$ cat src/rtl/du_pkg.sv
// du_pkg: framing bytes, mode codes and sender state encoding shared by the debug-unit master, loader and sender.
// The CHK state exists only when DU_REGS_CHKSUM_EN is defined.
package du_pkg;

    localparam logic [7:0] ACK = 8'h05;
    localparam logic [7:0] NAK = 8'h15;
    localparam logic [7:0] SOT = 8'h01;
    localparam logic [7:0] EOT = 8'h04;

    localparam logic [7:0] CONT = 8'h01;
    localparam logic [7:0] STEP = 8'h02;

    typedef enum logic [2:0] {
        S_IDLE  = 3'd0,
        S_SOT   = 3'd1,
        S_RD    = 3'd2,
        S_LATCH = 3'd3,
        S_BYTE  = 3'd4,
`ifdef DU_REGS_CHKSUM_EN
        S_CHK   = 3'd5,
`endif
        S_EOT   = 3'd6,
        S_DONE  = 3'd7
    } sender_state_t;

endpackage

$ cat src/rtl/du_byte_serializer.sv
// du_byte_serializer: holds one NB_WORD word and hands it out low byte first,
// advancing only when the consumer accepts the current byte (i_shift).
module du_byte_serializer #(
    parameter int NB_WORD = 32,
    parameter int NB_BYTE = 8
) (
    input  logic               clk,
    input  logic               i_rst_n,
    input  logic               i_clear,
    input  logic               i_load,
    input  logic               i_shift,
    input  logic [NB_WORD-1:0] i_word,
    output logic [NB_BYTE-1:0] o_byte,
    output logic               o_last
);

    localparam int N_BYTES = NB_WORD / NB_BYTE;
    localparam int NB_IDX  = (N_BYTES > 1) ? $clog2(N_BYTES) : 1;

    logic [NB_WORD-1:0] shreg;
    logic [NB_IDX-1:0]  byte_idx;

    always_ff @(posedge clk or negedge i_rst_n) begin
        if (!i_rst_n) begin
            shreg    <= '0;
            byte_idx <= '0;
        end else if (i_clear) begin
            shreg    <= '0;
            byte_idx <= '0;
        end else if (i_load) begin
            shreg    <= i_word;
            byte_idx <= '0;
        end else if (i_shift) begin
            shreg    <= shreg >> NB_BYTE;
            byte_idx <= byte_idx + NB_IDX'(1);
        end
    end

    assign o_byte = shreg[NB_BYTE-1:0];
    assign o_last = (byte_idx == NB_IDX'(N_BYTES - 1));

endmodule

$ cat src/rtl/du_regs_sender.sv
// du_regs_sender: streams every register-file entry as SOT, little-endian data bytes, EOT into the UART Tx FIFO.
// Define DU_REGS_CHKSUM_EN to insert an XOR checksum byte of the data bytes just before EOT.
module du_regs_sender
    import du_pkg::*;
#(
    parameter int NB_REG       = 32,
    parameter int N_REGS       = 32,
    parameter int NB_ADDR      = 5,
    parameter int NB_UART_DATA = 8
) (
    input  logic                    clk,
    input  logic                    i_rst_n,
    input  logic                    i_start,
    input  logic [NB_REG-1:0]       i_reg_data,
    input  logic                    i_tx_full,
    output logic [NB_ADDR-1:0]      o_reg_addr,
    output logic                    o_wr,
    output logic [NB_UART_DATA-1:0] o_wdata,
    output logic                    o_tx_start,
    output logic                    o_done
);

    sender_state_t           state;
    logic                    wr_state;
    logic                    abort;
    logic                    last_reg;
    logic                    ser_last;
    logic [NB_UART_DATA-1:0] ser_byte;
`ifdef DU_REGS_CHKSUM_EN
    logic [NB_UART_DATA-1:0] chksum;
`endif

    // Master leaving its send state mid-frame abandons the frame; DONE waits for the fall itself.
    assign abort    = !i_start && (state != S_IDLE) && (state != S_DONE);
    assign last_reg = (o_reg_addr == NB_ADDR'(N_REGS - 1));

    du_byte_serializer #(
        .NB_WORD (NB_REG),
        .NB_BYTE (NB_UART_DATA)
    ) u_serializer (
        .clk     (clk),
        .i_rst_n (i_rst_n),
        .i_clear (abort || (state == S_IDLE)),
        .i_load  (state == S_LATCH),
        .i_shift ((state == S_BYTE) && !i_tx_full),
        .i_word  (i_reg_data),
        .o_byte  (ser_byte),
        .o_last  (ser_last)
    );

    always_comb begin
        wr_state = 1'b0;
        o_wdata  = '0;
        case (state)
            S_SOT: begin
                wr_state = 1'b1;
                o_wdata  = NB_UART_DATA'(SOT);
            end
            S_BYTE: begin
                wr_state = 1'b1;
                o_wdata  = ser_byte;
            end
`ifdef DU_REGS_CHKSUM_EN
            S_CHK: begin
                wr_state = 1'b1;
                o_wdata  = chksum;
            end
`endif
            S_EOT: begin
                wr_state = 1'b1;
                o_wdata  = NB_UART_DATA'(EOT);
            end
            default: ;
        endcase
    end

    assign o_wr       = wr_state && !i_tx_full;
    assign o_tx_start = o_wr;
    assign o_done     = (state == S_DONE);

    // Every write state holds until the FIFO has room, so a full cycle never loses or repeats a byte.
    always_ff @(posedge clk or negedge i_rst_n) begin
        if (!i_rst_n) begin
            state      <= S_IDLE;
            o_reg_addr <= '0;
`ifdef DU_REGS_CHKSUM_EN
            chksum     <= '0;
`endif
        end else if (abort) begin
            state      <= S_IDLE;
            o_reg_addr <= '0;
        end else begin
            case (state)
                S_IDLE: begin
                    o_reg_addr <= '0;
`ifdef DU_REGS_CHKSUM_EN
                    chksum     <= '0;
`endif
                    if (i_start) state <= S_SOT;
                end
                S_SOT: begin
                    if (!i_tx_full) begin
                        o_reg_addr <= '0;
                        state      <= S_RD;
                    end
                end
                S_RD:    state <= S_LATCH;
                S_LATCH: state <= S_BYTE;
                S_BYTE: begin
                    if (!i_tx_full) begin
`ifdef DU_REGS_CHKSUM_EN
                        chksum <= chksum ^ ser_byte;
`endif
                        if (ser_last) begin
                            if (last_reg) begin
`ifdef DU_REGS_CHKSUM_EN
                                state <= S_CHK;
`else
                                state <= S_EOT;
`endif
                            end else begin
                                o_reg_addr <= o_reg_addr + NB_ADDR'(1);
                                state      <= S_RD;
                            end
                        end
                    end
                end
`ifdef DU_REGS_CHKSUM_EN
                S_CHK: begin
                    if (!i_tx_full) state <= S_EOT;
                end
`endif
                S_EOT: begin
                    if (!i_tx_full) state <= S_DONE;
                end
                S_DONE: begin
                    if (!i_start) state <= S_IDLE;
                end
                default: state <= S_IDLE;
            endcase
        end
    end

endmodule

$ cat config.mk
export PLATFORM = ihp-sg13g2
export DESIGN_NAME = du_regs_sender
export DESIGN_NICKNAME = d
export VERILOG_FILES = /design/src/rtl/du_pkg.sv /design/src/rtl/du_byte_serializer.sv /design/src/rtl/du_regs_sender.sv
export SDC_FILE = /design/constraint.sdc
export NUM_CORES = 1
export LEC_CHECK = 0
export BUFFER_PORTS_ARGS = -buffer_cell sg13g2_buf_2
export CORE_UTILIZATION = 35
export DETAILED_ROUTE_END_ITERATION = 7
export PLACE_DENSITY = 0.53
export SYNTH_ARGS = -nofsm -noshare
export SYNTH_HDL_FRONTEND = slang
export SYNTH_SLANG_ARGS = --single-unit
export TNS_END_PERCENT = 30
$ cat constraint.sdc
create_clock -name clk -period 1.3 [get_ports clk]
set_clock_uncertainty 0.1 [all_clocks]
set_input_delay 0.195 -clock clk [delete_from_list [all_inputs] [get_ports clk]]
set_output_delay 0.195 -clock clk [all_outputs]
set_load 0.01 [all_outputs]
* Word-level counts from Yosys, hierarchy flattened
Cells that the tools add are included.
Word-level totals: bits in registers 42, bits of input ports 36, output and inout bits 16
Cells by class: $add $sub $neg 2, equal/unequal tests 16, mux-type cells 23, reduce and logical (&&, ||, !) cells 14
Operators by type and width (count):
- $mux 32 | 3
- $mux 5 | 5
- $mux 3 | 8
- $pmux 8 s3 | 1
- $ne 3x3->1 const B | 7
- $pmux 3 s7 | 1
- $pmux 5 s3 | 1
- $eq 3x3->1 const B | 3
- $eq 3x2->1 const B | 2
- $mux 2 | 3
- $reduce_and 6->1 | 1
- $reduce_bool 3->1 | 2
- $add 5x1->5 const B | 1
- $eq 5x5->1 const B | 1
- $reduce_and 5->1 | 1
- $logic_and 1x1->1 | 4
- $reduce_bool 4->1 | 1
- $eq 3x1->1 const B | 1
- $logic_not 3->1 | 1
- $ne 3x2->1 const B | 1
- $reduce_or 3->1 | 1
- $add 2x1->2 const B | 1
- $eq 2x2->1 const B | 1
- $logic_not 1->1 | 2
- 2 further kinds | 2

* Longest topological paths before layout
Gate-level depths: netlist (run 1).
depth in word-level cells 6, mapped depth 9

* Modules after synthesis
From an unflattened synthesis (run 1), not the netlist that was laid out.
Second synthesis, totals: cells, all modules 272, area total of the unflattened synthesis 4459.4 sq um
Modules (own cells, without submodules):
- du_byte_serializer | times used 1, cells an instance 183, area each 3311.0 sq um, sequential area each 1665.6 sq um
- du_regs_sender | times used 1, cells an instance 89, area each 1148.4 sq um, sequential area each 391.9 sq um

* Worst setup path after synthesis (run 1)
No wires, ideal clock.
path kind flip-flop to flip-flop, start point reg state[2], end point reg u_serializer.shreg[26], arrival 0.911 ns, data required time 1.082 ns, slack 0.171 ns, stages on the path, launching flop included 9, clock period less this slack 1.129 ns, cells stage by stage dfrbpq_1 > buf_8 > nor2b_2 > nand2_2 > and2_1 > buf_4 > buf_8 > a22oi_1 > inv_1
Between the ends: cells in the longest elaborated chain, start to end 5, elaborated cells between the ends (all ways) 12, classes of those cells 3 x eq/ne; 2 x mux; 7 x reduce/logical
Ends and longest elaborated chain:
- start: declaration | RTL line du_regs_sender.sv:23 | sender_state_t state;
- start signal: assignment | RTL line du_regs_sender.sv:84 | state <= S_IDLE;
- start signal: assignment | RTL line du_regs_sender.sv:90 | state <= S_IDLE;
- start signal: assignment | RTL line du_regs_sender.sv:99 | if (i_start) state <= S_SOT;
- $reduce_bool 3->1 | RTL line du_regs_sender.sv:34 | assign abort = !i_start && (state != S_IDLE) && (state != S_DONE);
- $logic_and 1x1->1 (2 in a row) | RTL line du_regs_sender.sv:34
- $logic_or 1x1->1 | RTL line du_regs_sender.sv:43 | .i_clear (abort || (state == S_IDLE)),
- $reduce_bool 3->1 (no source line) / $mux 32 (equally long branches)
- end signal: assignment | RTL line du_byte_serializer.sv:31 | shreg <= i_word;
- end signal: assignment | RTL line du_byte_serializer.sv:34 | shreg <= shreg >> NB_BYTE;
- end: declaration | RTL line du_byte_serializer.sv:20 | logic [NB_WORD-1:0] shreg;
Parallel ways exist; a longest one is shown, timed or not. A chain may end at the register's enable or synchronous reset.

* Worst setup path after layout (run 1)
start point reg state[0], end point out o_tx_start
Between the ends: cells in the longest elaborated chain, start to end 4, elaborated cells between the ends (all ways) 6, classes of those cells 3 x eq/ne; 1 x mux; 2 x reduce/logical
Ends and longest elaborated chain:
- $eq 3x3->1 / $eq 3x1->1 (equally long branches) | RTL line du_regs_sender.sv:54 | case (state)
- $reduce_or 3->1 (no source line) (*)
- $mux 1 (*) | RTL line du_regs_sender.sv:54
- $logic_and 1x1->1 (*) | RTL line du_regs_sender.sv:77 | assign o_wr = wr_state && !i_tx_full;
- end: declaration | RTL line du_regs_sender.sv:19 | output logic o_tx_start,
Every way passes the cells marked *; elsewhere a longest branch is shown, timed or not.

==> results of run 1 <==
-- registers in the layout (all words and copies together) (netlist names) --
signal                 cells
o_reg_addr                 5
state                      3
u_serializer.byte_idx      2
u_serializer.shreg        32
-- cell families (layout without fill, tap and decap cells) --
family / after synthesis / after routing / share of synthesized area (%)
flip-flops: 42 / 42 / 52.0
XOR/XNOR: 3 / 3 / 1.10
AND/OR/NAND/NOR: 70 / 70 / 15.8
buffers and inverters: 59 / 161 / 11.2
AO/OA/AOI/OAI: 78 / 78 / 19.8
-- through the flow --
stage / cells / TNS (ns) / cell area (um^2) / hold WS (ns) / setup slack [ns]
floorplan: 252 / 0 / 3960 / 0.165 / 0.171
global placement: 328 / 0 / 4600 / 0.181 / 0.0631
detailed placement: 328 / 0 / 4600 / 0.181 / 0.0545
CTS: 345 / 0 / 4810 / 0.0204 / 0.00819
global route: 354 / -0.404 / 4920 / 0.00828 / -0.0534
finish: 354 / 0 / 4920 / 0.0312 / 0.0219
-- where the power goes --
part	internal (mW)	switching [mW]
Combinational	0.217	0.253
Sequential	1.95	0.0504
Clock	0.269	0.318
Total	2.44	0.621
-- cells in the mapped netlist (3+ instances only) --
master,instances,area (um^2)
dfrbpq_1,42,2060
inv_1,42,229
a22oi_1,34,369
o21ai_1,32,290
nand2_1,31,225
a21oi_1,9,81.6
buf_1,8,58.1
nor3_1,8,72.6
and2_1,7,63.5
buf_8,4,94.3
nand3_1,4,36.3
nor2_1,4,29.0
a221oi_1,3,43.5
buf_4,3,43.5
xnor2_1,3,43.5
-- worst max-delay path: stages, from the launching register on --
cell      delay, ns
dfrbpq_2       0.21
buf_8          0.08
nand2b_2       0.12
buf_8          0.09
o21ai_1        0.04
and2_1         0.11
buf_2          0.09
-- layer usage --
| metal | part of all wire (%) | routed length (um) |
|---|---|---|
| Metal2 | 54 | 4470 |
| Metal3 | 43 | 3590 |
| Metal4 | 2.5 | 207 |
| Metal5 | 0 | 0 |
-- what timing repair did --
item | CTS | global route
setup endpoints to repair | 9 | 29
setup buffers | 2 | 9
resized for setup | 7 | 10
pin swaps | 0 | 1
-- path summary, 6_finish.rpt --
kind | slack [ns] | end
max | 0.02 | o_tx_start
min | 0.03 | u_serializer.shreg[17]
max reg2reg | 0.03 | o_reg_addr[2]
min reg2reg | 0.19 | u_serializer.shreg[16]
max in group asynchronous | 0.70 | o_reg_addr[1]
min in group asynchronous | 0.10 | u_serializer.shreg[30]
-- layout make-up --
class	count	area (um^2)	area share, %
repair buffers	104	998	20.3
multi-input cells	151	1460	29.8
clock buffers	9	131	2.66
inverters	42	229	4.65
flip-flops and latches	42	2060	41.9
clock inverters	6	32.7	0.664
-- cells in the final DEF, fill, tap and decap left out, drive strengths merged --
| master | count |
|---|---|
| a21oi | 9 |
| a221oi | 3 |
| a22oi | 34 |
| and2 | 7 |
| and3 | 2 |
| and4 | 2 |
| buf | 113 |
| dfrbpq | 42 |
| inv | 48 |
| nand2 | 33 |
| nand2b | 2 |
| nand3 | 4 |
| nand3b | 2 |
| nand4 | 1 |
| nor2 | 4 |
| nor2b | 2 |
| nor3 | 9 |
| nor4 | 1 |
| o21ai | 32 |
| or2 | 1 |
| xnor2 | 3 |
==> flow_summary.yaml, run 1 <==
layout:
  layout.nets: 386
  num-fill-cells: 680
  drive_above_1_share_pct: 24.9
  final_util_pct: 45.6
  area_growth_syn_to_layout_pct: 24.3
  n_antenna_cell: 0
clocking:
  clock-sinks: 42
  cts_buffer_depth: 2
  path_clk_slew_ns: 0.05
  numCtsBuffers: 9
  cts.root.buffer_cell: "buf_4"
  cts_hold_buf: 0
  clk_latency_ns: 0.23
  cts_tree: "built"
  htreeDepth: 3
sta:
  rsz0062_at_grt: "yes"
  drv_slew: 0
  setup_violations: 0
  fmax_ghz: 0.782
  slew_headroom_pct: 90.7
  drv_fanout: 0
  fin_crit_ns: 1.28
  period_share_pct: 98.3
  hold_viol: 0
  worst_slew_pin_slew_ns: 0.232
worst_hold_path:
  min_path_type: "in2reg"
  hold_path_startpoint: "i_reg_data[17]"
  min_path_cells: 3
worst_setup_path:
  path_max_fanout: 7
  required_ns: 1.00
  reg2reg_from: "state[0]"
  crit_start: "state[0]"
  crit_path_end_kind: "output pin"
  arrival_ns: 0.98
  worstSetupPathType: "reg2out"
  cp-start-kind: "register"
  reg2regPathDepth: 8
die:
  num_rows: 27
  die_area_um2: 20000
  initial_core_util_pct: 36.7
  ios: 52
  core_um2: 10800
  taps: 0
  die_w_um: 141
  die_h_um: 141
routing:
  wire_per_inst_um: 23.4
  routed_wl_um: 8270
  drc: 0
  dr.pass1.iters: 4
  first_iter_violations: 126
  via_count: 2035
  drtAntennaViolNets: 0
  viasPerCell: 5.75
global_routing:
  grt-ovfl-total: 0
  grt_pass1_wl_um: 13100
  grt_use_metal2_pct: 14.6
  grt_use_total_pct: 5.90
  grtUsagemetal4_pct: 0.117
  grt_antenna_before_repair: 0
  metal3_usage_pct: 9.46
  first_global_vias: 2166
  grt_max_degree: 9
  busiest_layer: "Metal2"
flow_run:
  drv_cap: 0
synthesis:
  synth.distinct_cells: 27
  ys_seq_elements: 42
  seq_area_frac_synth_pct: 52.0
  synthCells: 252
  ys.warnings.count: 1
  syn_area_per_cell_um2: 15.7
  syn_area_um2: 3960
  ys.flop_type: "dfrbpq_1"
  syn_nets: 288
power_and_ir_drop:
  power_density_nw_per_um2: 623
  p_total_mw: 3.06
  vdd_drop_max_uv: 5210
  power_leakage_nw: 387
placed_design:
  hpwlAfterDp_um: 6230
  gp_congestion: 0.470
  port_buffers: 51
status:
  outcome: "finished, final reports clean"
Power figures use the tool's default switching activity.
==> run 2: changes to the inputs <==
--- a/config.mk
+++ b/config.mk
@@ -6,10 +6,13 @@
 export NUM_CORES = 1
 export LEC_CHECK = 0
 export BUFFER_PORTS_ARGS = -buffer_cell sg13g2_buf_2
+export CELL_PAD_IN_SITES_DETAIL_PLACEMENT = 1
+export CELL_PAD_IN_SITES_GLOBAL_PLACEMENT = 2
 export CORE_UTILIZATION = 35
 export DETAILED_ROUTE_END_ITERATION = 7
-export PLACE_DENSITY = 0.53
+export PLACE_DENSITY = 0.75
 export SYNTH_ARGS = -nofsm -noshare
 export SYNTH_HDL_FRONTEND = slang
+export SYNTH_HIERARCHICAL = 1
 export SYNTH_SLANG_ARGS = --single-unit
 export TNS_END_PERCENT = 30
==> flow_summary.yaml, run 2 <==
worst_setup_path:
  arrival_ns: 1.06
  crit_start: "state[2]"
  cp_common_cell: "buf_2"
  slowest_stage: "dfrbpq_2"
  cp-start-kind: "register"
  worstSetupPathType: "reg2out"
  path_cells: "buf_8 > nand2b_2 > buf_2 > o21ai_1 > and2_1 > buf_2"
  crit_path_end_kind: "output pin"
  reg2reg_from: "state[2]"
  critPathBufInv: 3
  path_max_fanout: 4
  crit_path_max_incr_delay_ns: 0.20
  path_delay_family: "buffers and inverters"
  required_ns: 1.00
synthesis:
  synthCells: 272
  synth.distinct_cells: 29
  yosys-top-cells-count: "44 x o21ai_1, 42 x dfrbpq_1, 36 x nor2_1"
  syn_nets: 308
  ys.flop_type: "dfrbpq_1"
  ys.warnings.count: 4
  syn_area_per_cell_um2: 16.4
  syn_area_um2: 4460
  synth_top_area_cell: "dfrbpq_1"
  yosys-top-cells-area: "dfrbpq_1 46%, o21ai_1 9.0%, mux2_1 6.9%"
  yosys.cell_count.top_type: "o21ai_1"
  synth_comb_area_leader: "simple AND/OR/NAND/NOR gates"
  synth-simple-area-share_pct: 21.4
  synth.area.mux_share_pct: 10.0
  synthXorXnorAreaFrac_pct: 0.651
  ys_seq_elements: 42
  synth_compound_area_share_pct: 12.8
  seq_area_frac_synth_pct: 46.1
  synth.top_cell.area_share_pct: 46.1
clocking:
  cts.root.buffer_cell: "buf_4"
  clk_latency_ns: 0.23
  cts_tree: "built"
  cts_buffer_depth: 2
  clock-sinks: 42
  path_clk_slew_ns: 0.05
  htreeDepth: 3
  numCtsBuffers: 9
die:
  die_area_um2: 21900
  num_rows: 29
  taps: 0
  die_w_um: 148
  ios: 52
  core_um2: 12300
  initial_core_util_pct: 36.2
  die_h_um: 148
global_routing:
  first_global_vias: 2275
  grt_max_degree: 9
  grt_antenna_before_repair: 0
  grt_pass1_wl_um: 14900
  grt_use_total_pct: 6.10
  grt-ovfl-total: 0
layout:
  postLayoutCellArea_um2: 5620
  n_antenna_cell: 0
  reg_top3: "u_serializer/shreg x32, o_reg_addr x5, state x3"
  area_growth_syn_to_layout_pct: 26.0
  layout.cells.non_filler: 384
  largest_reg_flops: 32
  final_common_cell: "buf_2"
  drive_above_1_share_pct: 29.9
  mostFrequentLayoutCells: "65 x buf_2, 44 x o21ai_1, 37 x dfrbpq_1, 37 x buf_1, 34 x nor2_1"
  final_util_pct: 45.6
  largest_register: "u_serializer/shreg"
  layout.nets: 416
placed_design:
  port_buffers: 51
  gp_congestion: 0.479
  dpl_cell_area_um2: 5130
  hpwlAfterDp_um: 7340
  dp.cells: 352
routing:
  routed_wl_um: 9450
  wl_metal2_um: 5170
  wire_per_inst_um: 24.6
  dr.pass1.iters: 4
  viasPerCell: 5.63
  wl_metal3_um: 4150
  via_count: 2163
  maxUsedRoutingLayer: "Metal4"
  drc: 0
  first_iter_violations: 121
  wl_metal4_um: 133
  drtAntennaViolNets: 0
sta:
  drv_fanout: 0
  fmax_ghz: 0.738
  slew_headroom_pct: 91.6
  finalWorstSetupSlack_ns: -0.0543
  worst_slew_pin_slew_ns: 0.210
  drv_slew: 0
  period_share_pct: 104
  hold_viol: 0
  rsz0062_at_grt: "yes"
  setup_violations: 7
  fin_crit_ns: 1.35
status:
  violations: "negative setup slack"
  outcome: "finished with violations"
worst_hold_path:
  min_path_type: "in2reg"
  hold_path_startpoint: "i_reg_data[26]"
power_and_ir_drop:
  vdd_drop_max_uv: 2730
  power_leakage_nw: 417
  power_density_nw_per_um2: 471
flow_run:
  drv_cap: 0
run 2: per-layer routing:
| layer | track usage (%) | vias to the layer above |
|---|---|---|
| Metal1 | - | 1166 |
| Metal2 | 15.7 | 968 |
| Metal3 | 9.43 | 29 |
| Metal4 | 0 | 0 |
| Metal5 | 0 | - |
run 2: repair_timing:
action	in CTS	in global routing
resized for setup	15	23
cloned	0	0
hold buffers	0	0
endpoints found under the setup margin	41	48
setup buffers	9	8
pin swaps	5	9
run 2: area by class of cell:
cell class                      count  area [um^2]
Clock buffer                        9          131
Clock inverter                      6         32.7
Fill cell                         866         6690
Inverter                            6         34.5
Multi-Input combinational cell    198         2030
Sequential cell                    42         2070
Timing Repair Buffer              123         1330
run 2: cells by family after synthesis:
family,Yosys count
XOR/XNOR,2
flip-flops,42
buffers and inverters,32
AND/OR/NAND/NOR,112
AO/OA/AOI/OAI,60
multiplexers,24
run 2: final timing paths:
path | to | slack (ns) | cells past startpoint
max | o_tx_start | -0.05 | 6
min | u_serializer/shreg[26] | 0.06 | 3
max reg2reg | o_reg_addr[1] | -0.04 | 9
min reg2reg | o_reg_addr[4] | 0.22 | 2
max in group asynchronous | u_serializer/shreg[3] | 0.66 | 3
min in group asynchronous | u_serializer/shreg[28] | 0.10 | 1
run 2: tightest hold or removal path, cell delays in order:
cell and delay [ns]:
buf_2 0.06, a22oi_1 0.08, nor2_1 0.03
run 2: where the power goes:
group | internal (mW) | total (mW) | switching, mW
combinational | 0.162 | 0.297 | 0.135
sequential | 1.77 | 1.78 | 0.0112
clock | 0.268 | 0.568 | 0.299
run 2: metrics by stage:
| stage | setup slack, ns | hold slack [ns] | total power [mW] | TNS [ns] |
|---|---|---|---|---|
| 2_1_floorplan | -0.0313 | 0.182 | 1.94 | -0.148 |
| 3_3_place_gp | -0.00798 | 0.196 | 2.06 | -0.0124 |
| 3_5_place_dp | -0.177 | 0.206 | 2.06 | -1.29 |
| 4_1_cts | -0.0270 | 0.0501 | 2.65 | -0.0560 |
| 5_1_grt | -0.129 | 0.0503 | 2.75 | -1.83 |
| 6_report | -0.0543 | 0.0645 | 2.65 | -0.196 |
==> run 3: changes to the inputs <==
--- a/config.mk
+++ b/config.mk
@@ -8,9 +8,9 @@
 export BUFFER_PORTS_ARGS = -buffer_cell sg13g2_buf_2
 export CELL_PAD_IN_SITES_DETAIL_PLACEMENT = 1
 export CELL_PAD_IN_SITES_GLOBAL_PLACEMENT = 2
-export CORE_UTILIZATION = 35
+export CORE_UTILIZATION = 37
 export DETAILED_ROUTE_END_ITERATION = 7
-export PLACE_DENSITY = 0.75
+export PLACE_DENSITY = 0.79
 export SYNTH_ARGS = -nofsm -noshare
 export SYNTH_HDL_FRONTEND = slang
 export SYNTH_HIERARCHICAL = 1
==> flow_summary.yaml, run 3 (synthesized netlist as in run 2, its figures left out) <==
worst_setup_path:
  arrival_ns: 1.41
  worstSetupPathType: "reg2reg"
  reg2regPathDepth: 11
  reg2reg_from: "state[0]"
  ff2ff_setup_slack_ns: -0.08
  cp-start-kind: "register"
  reg2reg_to: "state[2]"
  crit_path_end_kind: "register"
  required_ns: 1.32
  path_max_fanout: 4
routing:
  dr.pass1.iters: 4
  first_iter_violations: 97
  routed_wl_um: 9560
  wire_per_inst_um: 24.8
  via_count: 2196
  viasPerCell: 5.69
  drtAntennaViolNets: 0
  drc: 0
power_and_ir_drop:
  clockPowerShare_pct: 22.0
  switchingPower_mw: 0.457
  swShare_pct: 17.3
  p_seq_share_pct: 67.6
  p_int_mw: 2.18
  power_frac_comb_pct: 10.4
  power_density_nw_per_um2: 484
  vdd_drop_max_uv: 4050
  power_leakage_nw: 374
layout:
  drive_above_1_share_pct: 27.2
  mostFrequentLayoutCells: "68 x buf_2, 46 x buf_1, 44 x o21ai_1, 39 x dfrbpq_1, 35 x nor2_1"
  largest_reg_flops: 32
  n_antenna_cell: 0
  area_growth_syn_to_layout_pct: 22.2
  final_util_pct: 47.0
  layout.cells.non_filler: 386
  layout.nets: 418
  num-fill-cells: 833
  reg_top3: "u_serializer/shreg x32, o_reg_addr x5, state x3"
  largest_register: "u_serializer/shreg"
  final_common_cell: "buf_2"
placed_design:
  hpwlAfterDp_um: 7030
  port_buffers: 51
  place_ws_ns: -0.139
  gp_congestion: 0.489
  dp.cells: 348
global_routing:
  grt-ovfl-total: 0
  grt_use_total_pct: 6.26
  grt_max_degree: 9
  grt_antenna_before_repair: 0
  grt_pass1_wl_um: 14900
  first_global_vias: 2321
sta:
  period_share_pct: 106
  fin_crit_ns: 1.38
  worst_slew_pin_slew_ns: 0.246
  finalHoldWorstSlack_ns: 0.0636
  setup_tns_ns: -0.575
  setup_violations: 19
  rsz0062_at_grt: "yes"
  hold_viol: 0
  fmax_ghz: 0.724
  finalWorstSetupSlack_ns: -0.0820
  slew_headroom_pct: 90.2
  drv_fanout: 0
  drv_slew: 0
die:
  die_area_um2: 21000
  core_um2: 11600
  num_rows: 28
  taps: 0
  ios: 52
  die_w_um: 145
  initial_core_util_pct: 38.5
  die_h_um: 145
worst_hold_path:
  min_to: "u_serializer/shreg[26]"
  hold_path_startpoint: "i_reg_data[26]"
  min_path_type: "in2reg"
  min_path_cells: 3
clocking:
  cts_hold_buf: 0
  cts_tree: "built"
  path_clk_slew_ns: 0.05
  cts_buffer_depth: 2
  numCtsBuffers: 9
  clock-sinks: 42
  clk_latency_ns: 0.23
  cts.root.buffer_cell: "buf_4"
  htreeDepth: 3
status:
  violations: "negative setup slack"
  outcome: "finished with violations"
flow_run:
  drv_cap: 0
[run 3: changes by cell type in the layout (fill, tap and decap cells not counted), moves of 2 or more]
| cell | previous run | this run |
|---|---|---|
| buf_4 | 12 | 14 |
| dfrbpq_2 | 5 | 3 |
| buf_2 | 65 | 68 |
| dfrbpq_1 | 37 | 39 |
| buf_1 | 37 | 46 |
| buf_8 | 18 | 6 |
[run 3: worst max-delay path: stages, from the launching register on]
cell and delay [ns]:
dfrbpq_1 0.20, buf_2 0.10, nand2b_1 0.11, buf_2 0.11
o21ai_1 0.11, buf_1 0.10, buf_1 0.09, buf_1 0.09
buf_2 0.07, a22oi_1 0.06, a22oi_1 0.09, nor2b_1 0.05
[run 3: metal layers]
metal	share of wire [%]	wire, um	GRT usage [%]
Metal2	54	5140	15.4
Metal3	45	4260	10.2
Metal4	1.7	159	0.0655
Metal5	0	0	0
[run 3: what timing repair did]
item                                   CTS  global route
gates resized for setup                  7            17
setup endpoints to repair               20            51
endpoints found under the hold margin    0             0
setup buffers                           10            15
pin swaps                                2             7
[run 3: layout make-up]
cell class / count / area, um^2 / share of cell area, %
Sequential cell: 42 / 2060 / 37.9
Multi-Input combinational cell: 198 / 2020 / 37.1
Clock buffer: 9 / 131 / 2.40
Inverter: 6 / 34.5 / 0.633
Clock inverter: 6 / 32.7 / 0.599
Timing Repair Buffer: 125 / 1160 / 21.4
[run 3: worst max-delay path by stage]
stage,start,to,slack (ns)
finish,state[0],state[2],-0.08
CTS,state[0],o_tx_start,-0.02
global route,state[0],state[2],-0.21
global placement,state[0],u_serializer/shreg[19],-0.01
detailed placement,state[0],u_serializer/shreg[14],-0.14
floorplan,state[0],o_reg_addr[1],-0.03
[run 3: power by group through the flow]
stage / Sequential [mW] / Clock (mW) / Combinational [mW]
global route: 1.78 / 0.667 / 0.302
floorplan: 1.80 / 0 / 0.137
global placement: 1.80 / 0 / 0.229
detailed placement: 1.80 / 0 / 0.232
finish: 1.78 / 0.580 / 0.275
CTS: 1.78 / 0.600 / 0.250
[run 3: metrics by stage]
| step | total power [mW] | area [um^2] |
|---|---|---|
| final | 2.63 | 5450 |
| after global placement | 2.03 | 5000 |
| after CTS | 2.63 | 5270 |
| after detailed placement | 2.03 | 5010 |
| after global routing | 2.75 | 5450 |
| after floorplan | 1.94 | 4460 |
